<file path="src/rtl/inst_enc_pkg.sv">
// Shared types and constants for the instruction encoder: request formats,
// RV32I opcodes, immediate ranges and the controller states.
package inst_enc_pkg;

    typedef enum logic [2:0] {
        I_ARITH = 3'd0,
        I_SHIFT = 3'd1,
        LOAD    = 3'd2,
        STORE   = 3'd3,
        BRANCH  = 3'd4,
        LUI     = 3'd5
    } fmt_t;

    typedef enum logic [1:0] {
        IDLE   = 2'd0,
        ENCODE = 2'd1,
        WRITE  = 2'd2,
        FULL   = 2'd3
    } state_t;

    localparam logic [6:0] OP_IMM    = 7'b0010011;
    localparam logic [6:0] OP_LOAD   = 7'b0000011;
    localparam logic [6:0] OP_STORE  = 7'b0100011;
    localparam logic [6:0] OP_BRANCH = 7'b1100011;
    localparam logic [6:0] OP_LUI    = 7'b0110111;

    localparam int IMM_I_MIN = -2048;
    localparam int IMM_I_MAX = 2047;
    localparam int IMM_B_MIN = -4096;
    localparam int IMM_B_MAX = 4094;

endpackage

</file>
<file path="src/rtl/inst_pack.sv">
// Purely combinational packer: turns decoded fields plus a full 32-bit
// immediate into an RV32I word and reports whether the immediate fits.
module inst_pack
    import inst_enc_pkg::*;
(
    input  fmt_t        format_i,
    input  logic [2:0]  funct3_i,
    input  logic [6:0]  funct7_i,
    input  logic [4:0]  rd_i,
    input  logic [4:0]  rs1_i,
    input  logic [4:0]  rs2_i,
    input  logic [31:0] imm_i,
    output logic [31:0] word_o,
    output logic        legal_o
);

    logic immIFits;
    logic immBFits;
    logic shiftOk;

    assign immIFits = ($signed(imm_i) >= IMM_I_MIN) && ($signed(imm_i) <= IMM_I_MAX);
    assign immBFits = ($signed(imm_i) >= IMM_B_MIN) && ($signed(imm_i) <= IMM_B_MAX)
                      && (imm_i[0] == 1'b0);

    // SRAI is the only shift that may carry the 0100000 funct7 variant.
    assign shiftOk = (imm_i[31:5] == 27'd0)
                     && ((funct3_i == 3'b001) || (funct3_i == 3'b101))
                     && ((funct7_i == 7'b0000000)
                         || ((funct7_i == 7'b0100000) && (funct3_i == 3'b101)));

    always_comb begin
        word_o  = '0;
        legal_o = 1'b0;
        case (format_i)
            I_ARITH: begin
                word_o  = {imm_i[11:0], rs1_i, funct3_i, rd_i, OP_IMM};
                legal_o = immIFits;
            end
            I_SHIFT: begin
                word_o  = {funct7_i, imm_i[4:0], rs1_i, funct3_i, rd_i, OP_IMM};
                legal_o = shiftOk;
            end
            LOAD: begin
                word_o  = {imm_i[11:0], rs1_i, funct3_i, rd_i, OP_LOAD};
                legal_o = immIFits;
            end
            STORE: begin
                word_o  = {imm_i[11:5], rs2_i, rs1_i, funct3_i, imm_i[4:0], OP_STORE};
                legal_o = immIFits;
            end
            BRANCH: begin
                word_o  = {imm_i[12], imm_i[10:5], rs2_i, rs1_i, funct3_i,
                           imm_i[4:1], imm_i[11], OP_BRANCH};
                legal_o = immBFits;
            end
            LUI: begin
                word_o  = {imm_i[31:12], rd_i, OP_LUI};
                legal_o = (imm_i[11:0] == 12'd0);
            end
            default: begin
                word_o  = '0;
                legal_o = 1'b0;
            end
        endcase
    end

endmodule

</file>
<file path="src/rtl/inst_encoder.sv">
// Accepts decoded instruction requests, encodes them through inst_pack and
// writes legal words sequentially into instruction memory via a stallable port.
module inst_encoder
    import inst_enc_pkg::*;
#(
    parameter int unsigned       ADDR_W    = 32,
    parameter logic [ADDR_W-1:0] BASE_ADDR = '0,
    parameter int unsigned       DEPTH     = 64
) (
    input  logic                         clk,
    input  logic                         reset,
    input  logic                         Clear,
    input  logic                         InValid,
    output logic                         InReady,
    input  fmt_t                         Format,
    input  logic [2:0]                   Funct3,
    input  logic [6:0]                   Funct7,
    input  logic [4:0]                   Rd,
    input  logic [4:0]                   Rs1,
    input  logic [4:0]                   Rs2,
    input  logic [31:0]                  Imm,
    output logic                         MemWrEn,
    output logic [ADDR_W-1:0]            MemAddr,
    output logic [31:0]                  MemWrData,
    input  logic                         MemReady,
    output logic                         ErrPulse,
    output logic                         ErrSticky,
    output logic [7:0]                   ErrCount,
    output logic [$clog2(DEPTH+1)-1:0]   WordCount,
    output logic                         Full
);

    localparam int unsigned CNT_W = $clog2(DEPTH + 1);

    state_t              state_q;
    logic                inReady_q;
    logic                memWrEn_q;
    logic [ADDR_W-1:0]   memAddr_q;
    logic [31:0]         memWrData_q;
    logic                errPulse_q;
    logic                errSticky_q;
    logic [7:0]          errCount_q;
    logic [CNT_W-1:0]    wordCount_q;
    logic                full_q;

    fmt_t                format_q;
    logic [2:0]          funct3_q;
    logic [6:0]          funct7_q;
    logic [4:0]          rd_q;
    logic [4:0]          rs1_q;
    logic [4:0]          rs2_q;
    logic [31:0]         imm_q;

    logic [31:0]         packWord_d;
    logic                packLegal_d;
    logic [CNT_W-1:0]    wordCount_d;

    inst_pack u_pack (
        .format_i (format_q),
        .funct3_i (funct3_q),
        .funct7_i (funct7_q),
        .rd_i     (rd_q),
        .rs1_i    (rs1_q),
        .rs2_i    (rs2_q),
        .imm_i    (imm_q),
        .word_o   (packWord_d),
        .legal_o  (packLegal_d)
    );

    assign wordCount_d = wordCount_q + CNT_W'(1);

    // Clear behaves exactly like reset, so one branch covers both and an
    // in-flight write is simply abandoned.
    always_ff @(posedge clk) begin
        if (reset || Clear) begin
            state_q     <= IDLE;
            inReady_q   <= 1'b1;
            memWrEn_q   <= 1'b0;
            memAddr_q   <= BASE_ADDR;
            memWrData_q <= '0;
            errPulse_q  <= 1'b0;
            errSticky_q <= 1'b0;
            errCount_q  <= '0;
            wordCount_q <= '0;
            full_q      <= 1'b0;
            format_q    <= I_ARITH;
            funct3_q    <= '0;
            funct7_q    <= '0;
            rd_q        <= '0;
            rs1_q       <= '0;
            rs2_q       <= '0;
            imm_q       <= '0;
        end else begin
            errPulse_q <= 1'b0;
            case (state_q)
                IDLE: begin
                    if (InValid && inReady_q) begin
                        format_q  <= Format;
                        funct3_q  <= Funct3;
                        funct7_q  <= Funct7;
                        rd_q      <= Rd;
                        rs1_q     <= Rs1;
                        rs2_q     <= Rs2;
                        imm_q     <= Imm;
                        inReady_q <= 1'b0;
                        state_q   <= ENCODE;
                    end
                end
                ENCODE: begin
                    memWrData_q <= packWord_d;
                    if (packLegal_d) begin
                        memWrEn_q <= 1'b1;
                        state_q   <= WRITE;
                    end else begin
                        errPulse_q  <= 1'b1;
                        errSticky_q <= 1'b1;
                        if (errCount_q != 8'hFF) begin
                            errCount_q <= errCount_q + 8'd1;
                        end
                        inReady_q <= 1'b1;
                        state_q   <= IDLE;
                    end
                end
                WRITE: begin
                    if (MemReady) begin
                        memWrEn_q   <= 1'b0;
                        memAddr_q   <= memAddr_q + ADDR_W'(4);
                        wordCount_q <= wordCount_d;
                        if (wordCount_d == CNT_W'(DEPTH)) begin
                            full_q  <= 1'b1;
                            state_q <= FULL;
                        end else begin
                            inReady_q <= 1'b1;
                            state_q   <= IDLE;
                        end
                    end
                end
                FULL: begin
                end
                default: begin
                    state_q <= IDLE;
                end
            endcase
        end
    end

    assign InReady   = inReady_q;
    assign MemWrEn   = memWrEn_q;
    assign MemAddr   = memAddr_q;
    assign MemWrData = memWrData_q;
    assign ErrPulse  = errPulse_q;
    assign ErrSticky = errSticky_q;
    assign ErrCount  = errCount_q;
    assign WordCount = wordCount_q;
    assign Full      = full_q;

endmodule

</file>
<file path="config.mk">
export PLATFORM = ihp-sg13g2
export DESIGN_NAME = inst_encoder
export DESIGN_NICKNAME = d
export VERILOG_FILES = /design/src/rtl/inst_enc_pkg.sv /design/src/rtl/inst_pack.sv /design/src/rtl/inst_encoder.sv
export SDC_FILE = /design/constraint.sdc
export NUM_CORES = 1
export LEC_CHECK = 0
export BUFFER_PORTS_ARGS = -buffer_cell sg13g2_buf_2
export CAP_MARGIN = 15
export CORE_MARGIN = 17
export CORE_UTILIZATION = 30
export DETAILED_ROUTE_END_ITERATION = 10
export GPL_ROUTABILITY_DRIVEN = 0
export RECOVER_POWER = 100
export SLEW_MARGIN = 15
export SYNTH_ARGS = -nofsm -noshare
export SYNTH_HDL_FRONTEND = slang
export SYNTH_HIERARCHICAL = 1
export SYNTH_SLANG_ARGS = --single-unit
export TNS_END_PERCENT = 100
</file>
<file path="constraint.sdc">
create_clock -name clk -period 2 [get_ports clk]
set_input_delay 0 -clock clk [delete_from_list [all_inputs] [get_ports clk]]
set_output_delay 0 -clock clk [all_outputs]
set_load 0.01 [all_outputs]
</file>
Word-level counts from Yosys, hierarchy flattened
Cells that the tools add are included.
- reductions and logical operators: 27
- $lt $le $gt $ge: 4
- $add $sub $neg: 3
- mux-type cells: 16
- eq/ne operators: 17
- bitwise gates (word level): 3
- operators with widths (kind ; count):
    case mux 32 bit (6 select lines) ; 1
    adder 32 x 3 -> 32 bit (second input constant) ; 1
    >= comparator 32 x 12 -> 1 bit (second input constant) ; 1
    >= comparator 32 x 13 -> 1 bit (second input constant) ; 1
    less-or-equal comparator 32 x 12 -> 1 bit (second input constant) ; 1
    less-or-equal comparator 32 x 13 -> 1 bit (second input constant) ; 1
    zero test 27 bit ; 1
    zero test 12 bit ; 1
    AND reduction 3 bit ; 4
    inequality test 2 bit (second input constant) ; 5
    equality test 3 bit (second input constant) ; 3
    adder 8 x 1 -> 8 bit (second input constant) ; 1
    two-way mux 2 bit ; 4
    inequality test 8 bit (second input constant) ; 1
    adder 7 x 1 -> 7 bit (second input constant) ; 1
    equality test 7 x 6 -> 1 bit (second input constant) ; 1
    equality test 7 bit (second input constant) ; 1
    logical AND 1 bit ; 7
    zero test 7 bit ; 1
    two-way mux 1 bit ; 7
    equality test 3 x 1 -> 1 bit (second input constant) ; 2
    equality test 3 x 2 -> 1 bit (second input constant) ; 2
    case mux 2 bit (3 select lines) ; 1
    AND reduction 2 bit ; 3
    other kinds (14) ; 18
- output and inout bits: 84
- bits in registers: 146
- bits of input ports: 65
- logic and storage cells: 87

Longest topological paths before layout
Gate-level depths: netlist of run 1.
- depth after elaboration: 7
- gate-level depth with buffers: 10
- depth with buffers taken out: 8

Hierarchy
Netlist of run 1, hierarchy kept.
- modules (own cells, without submodules) (module ; cells an instance ; instances ; area an instance (sq um)):
    inst_encoder ; 707 ; 1 ; 12024.0
    inst_pack ; 173 ; 1 ; 1733.2

Worst setup path before layout of run 1
OpenSTA, ideal clock, no wires.
- path kind: register -> register
- start point: reg format_q[0]
- end point: reg errCount_q[3], in the netlist ErrCount[3]
- slack: 0.498 ns
- data arrival time: 1.380 ns
- path buffers: 2
- period minus slack after synthesis: 1.502 ns
- cell stages (with the launch flop): 11
- library setup time: 0.122 ns
- required time: 1.878 ns
- path through: dfrbpq_1 buf_8 nor2b_2 nor3_2 a21oi_2 a21oi_1 nand3b_1 nand2b_1 buf_2 nor4_1 mux2_1
- word-level cells in the longest chain between the ends: 5
- elaborated cells on any way between the ends: 10
- RTL lines (what ; RTL line ; RTL):
    start, declared ; inst_encoder.sv:46 ; fmt_t format_q;
    start signal, assigned ; inst_encoder.sv:98 ; format_q <= Format;
    equality test 3 x 2 -> 1 bit or zero test 3 bit (tied branches) ; inst_pack.sv:34 ; case (format_i)
    OR reduction 3 bit (no source line) ; - ;
    case mux 1 bit (4 select lines) (*) ; inst_pack.sv:34 ;
    named net packLegal_d ; inst_encoder.sv:55 ; logic packLegal_d;
    NOT 1 bit (no source line) (*) ; - ;
    AND reduction 3 bit (no source line) (*) ; - ;
    end signal, assigned ; inst_encoder.sv:118 ; errCount_q <= errCount_q + 8'd1;
    end, declared ; inst_encoder.sv:42 ; logic [7:0] errCount_q;
The timed path passes the listed nets; every way through them passes the cells marked *.
A chain may end at the register's enable or synchronous reset.

Worst setup path after layout of run 1
- start point: reg format_q[0]
- end point: reg errCount_q[6], in the netlist ErrCount[6]
The elaborated chain is that of the path after synthesis.

==> out/metrics.yaml, run 1 <==
run_status:
  status: "complete, but fails checks"
  violations: "fanout limit"
setup_path:
  cp-end-kind: "register"
  crit_chain: "nor2b_1 > nor3_2 > a21oi_2 > a21oi_1 > nand3b_1 > buf_1 > nor4_2 > and4_1 > nor3_1"
  slowest_delay_ns: 0.32
  start_kind: "register"
  crit_required_ns: 2.25
  crit_fanout: 7
  worstSetupPathType: "reg2reg"
  worst_path_max_delay_cell: "nor2b_1"
  worstPathArrival_ns: 1.98
clock_network:
  cts_buffer_depth: 3
  clk_latency_ns: 0.37
  htreeDepth: 5
  clock_sinks: 144
  root_buffer: "buf_8"
  cts_resized: 0
  clk_pin_slew_ns: 0.03
  hold_buffers: 62
  numCtsBuffers: 49
  postCtsSetupBuffers: 0
  cts_tree: "built"
die:
  rows: 56
  taps: 0
  die_h_um: 248
  io_pins: 149
  core_area_um2: 45200
  die_area_um2: 61600
  start_util_pct: 30.4
  die_w_um: 248
sta:
  tns_ns: 0
  hold_viol_final: 0
  period_needed_ns: 1.73
  period_share_pct: 86.6
  tightest_slew_ns: 0.564
  setup_ws_ns: 0.268
  rsz0062_at_grt: "no"
  slew_headroom_pct: 77.5
  finalSetupViolCount: 0
  fmax_mhz: 578
  drv_slew: 0
  fin_skew_ns: 0.00723
  whs_ns: 0.0295
  fanout_violations: 1
global_routing:
  grtUsageTotal_pct: 7.07
  grt_pass1_vias: 7464
  antenna_found_initial: 0
  overflow: 0
  grt_max_degree: 17
  grt_pass1_wl_um: 50400
yosys:
  synthCells: 880
  ys.flop_type: "dfrbpq_1"
  netlist_top_cells_count: "207 x nand2_1, 144 x dfrbpq_1, 107 x a21oi_1, 51 x nor2_1, 44 x buf_1"
  synth_top_area_share_pct: 51.3
  avgSynthCellArea_um2: 15.6
  synth_seq_area_share_pct: 51.3
  synthDistinctLibCells: 36
  yosys_warnings: 4
  yosysMostFrequentCell: "nand2_1"
  netlist_area_um2: 13800
  yosys.area.top_type: "dfrbpq_1"
  synth_area_leaders: "dfrbpq_1 51%, nand2_1 11%, a21oi_1 7.1%"
  ys_ff_latch: 144
cells_and_area:
  fill_cells: 2877
  final_cell_area_um2: 18400
  nNetsFinal: 1362
  diodes: 0
  area_delta_synth_final_pct: 34.1
  multiInputGateArea_um2: 5770
  seqCellArea_um2: 7050
  drive_gt1_share_pct: 9.08
power_and_ir_drop:
  power_density_nw_per_um2: 425
  p_int_mw: 6.53
  ir_drop_uv: 7800
  combPwrFrac_pct: 5.2
  swShare_pct: 16.7
  p_clk_share_pct: 43.9
  p_leak_nw: 1750
  power_switching_mw: 1.31
  seq_power_share_pct: 50.9
drt:
  drt_iter0_drc: 436
  dr.pass1.iters: 4
  ant_nets: 0
  vias: 7102
  vias_per_cell: 5.42
  routed_wl_um: 32700
  drc: 0
  wl_per_cell_um: 24.9
place:
  place_area_um2: 16100
  place_ws_ns: 0.340
  dpl.hpwl_um: 25600
  io_buffer_count: 146
min_path:
  hp-class: "in2reg"
run:
  max-cap-violations: 0
## final timing paths
path / from / to / slack (ns) / depth (start not counted)
setup / recovery: format_q[0] / ErrCount[6] / 0.27 / 9
hold / removal: reset / MemAddr[28] / 0.03 / 4
setup reg to reg: format_q[0] / ErrCount[6] / 0.27 / 9
hold reg to reg: Full / Full / 0.29 / 2
## kinds of logic after synthesis
group	Yosys count	synth area share, %
AND/OR/NAND/NOR	413	25.6
AO/OA/AOI/OAI	188	12.9
flip-flops	144	51.3
buffers and inverters	99	6.13
XOR/XNOR	18	1.90
multiplexers	15	1.98
other	3	0.158
## critical path, delay by kind of cell, from the launching register on
kind,cells,cell delay (ns)
simple gates,6,1.08
flops,1,0.23
buf+inv,1,0.15
compound gates,2,0.14
## state kept, by name (all words and copies together) (netlist names)
name,flops
funct7_q,7
ErrCount,8
rd_q,5
WordCount,7
imm_q,32
InReady,1
ErrSticky,1
MemWrEn,1
funct3_q,3
Full,1
state_q,2
format_q,3
rs2_q,5
MemWrData,32
rs1_q,5
ErrPulse,1
MemAddr,30
## metal layers
layer | GRT usage, % | up-vias | wire [um]
Metal1 | - | 3802 | -
Metal3 | 11.1 | 122 | 14200
Metal4 | 0 | 0 | 1340
Metal5 | 0 | - | 0
Metal2 | 17.9 | 3178 | 17100
## stage by stage
step	instances	power (mW)	util [%]
5_1_grt	1311	8.12	40.8
6_report	1311	7.84	40.8
2_1_floorplan	1024	4.22	-
4_1_cts	1311	7.91	41.4
3_3_place_gp	1184	4.35	35.6
3_5_place_dp	1184	4.36	35.6
## area by class of cell
class,count,share of cell area (%)
Sequential cell,144,38.2
Multi-Input combinational cell,634,31.3
Timing Repair Buffer,295,15.3
Clock buffer,49,8.15
Tie cell,147,5.78
Inverter,26,0.767
Clock inverter,16,0.472
## power groups by stage
stage | Combinational, mW | Clock, mW | Sequential (mW)
detailed placement | 0.334 | 0 | 4.02
finish | 0.407 | 3.44 | 3.99
global route | 0.456 | 3.67 | 3.99
global placement | 0.332 | 0 | 4.02
floorplan | 0.210 | 0 | 4.01
CTS | 0.412 | 3.51 | 3.99
## cell usage in the layout, fill, tap and decap left out
cell	netlist	routed
nor2b_2	2	1
mux2_1	15	15
inv_1	25	42
dfrbpq_1	144	144
nor4_1	12	17
nand2_1	207	207
o21ai_1	42	42
or4_1	3	3
tiehi	1	144
tielo	2	3
nand3b_1	5	5
nor4_2	7	2
a21oi_1	107	107
nor2b_1	5	6
nand2b_2	1	1
dlygate4sd3_1	0	62
nor2_1	51	51
and4_1	3	3
buf_16	0	16
nand2b_1	13	13
buf_2	18	64
nand4_1	17	17
and3_1	2	2
or3_1	5	5
and2_1	15	15
or2_1	21	21
xor2_1	1	1
a21oi_2	1	1
xnor2_1	17	17
buf_8	6	33
a21o_1	1	1
buf_1	44	169
nor3_1	26	27
a22oi_1	37	37
nand3_1	16	16
nor3_2	2	1
(Power assumes the default switching activity.)
==> inputs of run 2 (changes only) <==
--- a/config.mk
+++ b/config.mk
@@ -9,6 +9,7 @@
 export CAP_MARGIN = 15
 export CORE_MARGIN = 17
 export CORE_UTILIZATION = 30
+export CTS_BUF_LIST = sg13g2_buf_16
 export DETAILED_ROUTE_END_ITERATION = 10
 export GPL_ROUTABILITY_DRIVEN = 0
 export RECOVER_POWER = 100
==> out/metrics.yaml, run 2 (synthesis gave the netlist of run 1 again) <==
run_status:
  status: "complete, but fails checks"  # unchanged
  violations: "fanout limit"  # unchanged
sta:
  fin_skew_ns: 0.00442  # was 0.00723 ns
  drv_slew: 0  # unchanged
  fanout_violations: 1  # unchanged
  tns_ns: 0  # unchanged
  hold_viol_final: 0  # unchanged
  fmax_mhz: 599  # was 578 MHz
  slew_headroom_pct: 76.7  # was 77.5%
  rsz0062_at_grt: "no"  # unchanged
  period_needed_ns: 1.67  # was 1.73 ns
  period_share_pct: 83.4  # was 86.6%
  tightest_slew_ns: 0.584  # was 0.564 ns
  finalSetupViolCount: 0  # unchanged
power_and_ir_drop:
  p_leak_nw: 1730  # was 1750 nW
  ir_drop_uv: 8150  # was 7800 uV
  totalPowerFinal_mw: 9.22  # was 7.84 mW
  power_density_nw_per_um2: 482  # was 425 nW/um2
setup_path:
  crit_required_ns: 2.16  # was 2.25 ns
  crit_fanout: 7  # unchanged
  worstPathArrival_ns: 1.83  # was 1.98 ns
  cp-end-kind: "register"  # unchanged
  start_kind: "register"  # unchanged
  worstSetupPathType: "reg2reg"  # unchanged
drt:
  ant_nets: 0  # unchanged
  vias_per_cell: 5.42  # about the same
  drt-metal2-wl_um: 17900  # was 17100 um
  dr.pass1.iters: 4  # unchanged
  drt_iter0_drc: 414  # was 436
  routed_wl_um: 32800  # was 32700 um
  drc: 0  # unchanged
  vias: 7095  # was 7102
  metal3_length_um: 14200  # about the same
  wl_metal4_um: 610  # was 1340 um
  wl_per_cell_um: 25.0  # was 24.9 um
cells_and_area:
  final_common_cell: "nand2_1"  # unchanged
  final_util_pct: 42.3  # was 40.8%
  diodes: 0  # unchanged
  seqCellArea_um2: 7050  # unchanged
  multiInputGateArea_um2: 5770  # about the same
  area_delta_synth_final_pct: 39.0  # was 34.1%
  drive_gt1_share_pct: 9.09  # was 9.08%
  final_cell_mix: "207 x nand2_1, 169 x buf_1, 144 x dfrbpq_1, 144 x tiehi, 107 x a21oi_1"  # unchanged
  fill_cells: 2821  # was 2877
  nNetsFinal: 1360  # was 1362
global_routing:
  grt_max_degree: 17  # unchanged
  overflow: 0  # unchanged
  grt_pass1_vias: 7458  # was 7464
  antenna_found_initial: 0  # unchanged
  grt_pass1_wl_um: 50600  # was 50400 um
  grtUsageTotal_pct: 7.09  # was 7.07%
die:
  core_area_um2: 45200  # unchanged
  die_area_um2: 61600  # unchanged
  taps: 0  # unchanged
  io_pins: 149  # unchanged
  die_h_um: 248  # unchanged
  die_w_um: 248  # unchanged
  rows: 56  # unchanged
  start_util_pct: 30.4  # unchanged
clock_network:
  clk_pin_slew_ns: 0.02  # was 0.03 ns
  cts_resized: 0  # unchanged
  postCtsSetupBuffers: 0  # unchanged
  numCtsBuffers: 49  # unchanged
  clock_sinks: 144  # unchanged
  root_buffer: "buf_16"  # was buf_8
  htreeDepth: 5  # unchanged
  cts_tree: "built"  # unchanged
  cts_buffer_depth: 3  # unchanged
  hold_buffers: 60  # was 62
  clk_latency_ns: 0.29  # was 0.37 ns
min_path:
  hp-class: "in2reg"  # unchanged
run:
  max-cap-violations: 0  # unchanged
place:
  io_buffer_count: 146  # unchanged
  dpl.hpwl_um: 25600  # unchanged
==> run 2: cell count changes in the layout (fill, tap and decap cells not counted) <==
| cell | previous run | this run |
|---|---|---|
| nor2b_2 | 1 | 2 |
| nor4_2 | 2 | 1 |
| nor4_1 | 17 | 18 |
| buf_16 | 16 | 49 |
| buf_8 | 33 | 0 |
| dlygate4sd3_1 | 62 | 60 |
| nor2b_1 | 6 | 5 |
==> run 2: through the flow <==
stage | setup slack [ns] | cells | instance area (um2) | hold slack (ns)
finish | 0.332 | 1309 | 19100 | 0.0433
global route | 0.186 | 1309 | 19100 | 0.0489
CTS | 0.339 | 1309 | 19400 | 0.0238
detailed placement | 0.340 | 1184 | 16100 | 0.177
global placement | 0.372 | 1184 | 16100 | 0.171
floorplan | 0.498 | 1024 | 14800 | 0.106
==> run 2: cell type report <==
class / count / area share [%]
clock buffers: 49 / 11.6
clock inverters: 16 / 0.455
inverters: 26 / 0.740
multi-input cells: 634 / 30.1
flip-flops and latches: 144 / 36.9
tie cells: 147 / 5.58
repair buffers: 293 / 14.6
==> run 2: critical path, stage by stage (launching register included) <==
cell      delay [ns]
dfrbpq_1        0.23
nor2b_2         0.22
nor3_1          0.11
a21oi_2         0.08
a21oi_1         0.06
nand3b_1        0.19
buf_1           0.16
nor4_2          0.24
and4_1          0.21
nor3_1          0.03
==> run 2: worst paths after layout <==
kind / start / to / slack (ns) / cells past startpoint
worst max register to register: format_q[0] / ErrCount[6] / 0.33 / 9
worst max-delay path: format_q[0] / ErrCount[6] / 0.33 / 9
worst min-delay path: MemReady / state_q[0] / 0.04 / 5
worst min register to register: Full / Full / 0.28 / 2
==> run 2: where the power goes <==
| part | internal [mW] | switching [mW] |
|---|---|---|
| logic | 0.178 | 0.228 |
| clock network | 3.57 | 1.25 |
| registers | 3.96 | 0.0325 |
==> run 2: routing by layer <==
metal	share of wire [%]	vias up	global-route usage (%)
Metal5	0	-	0
Metal4	1.9	0	0
Metal3	43	121	11.1
Metal2	55	3173	17.9
Metal1	-	3801	-
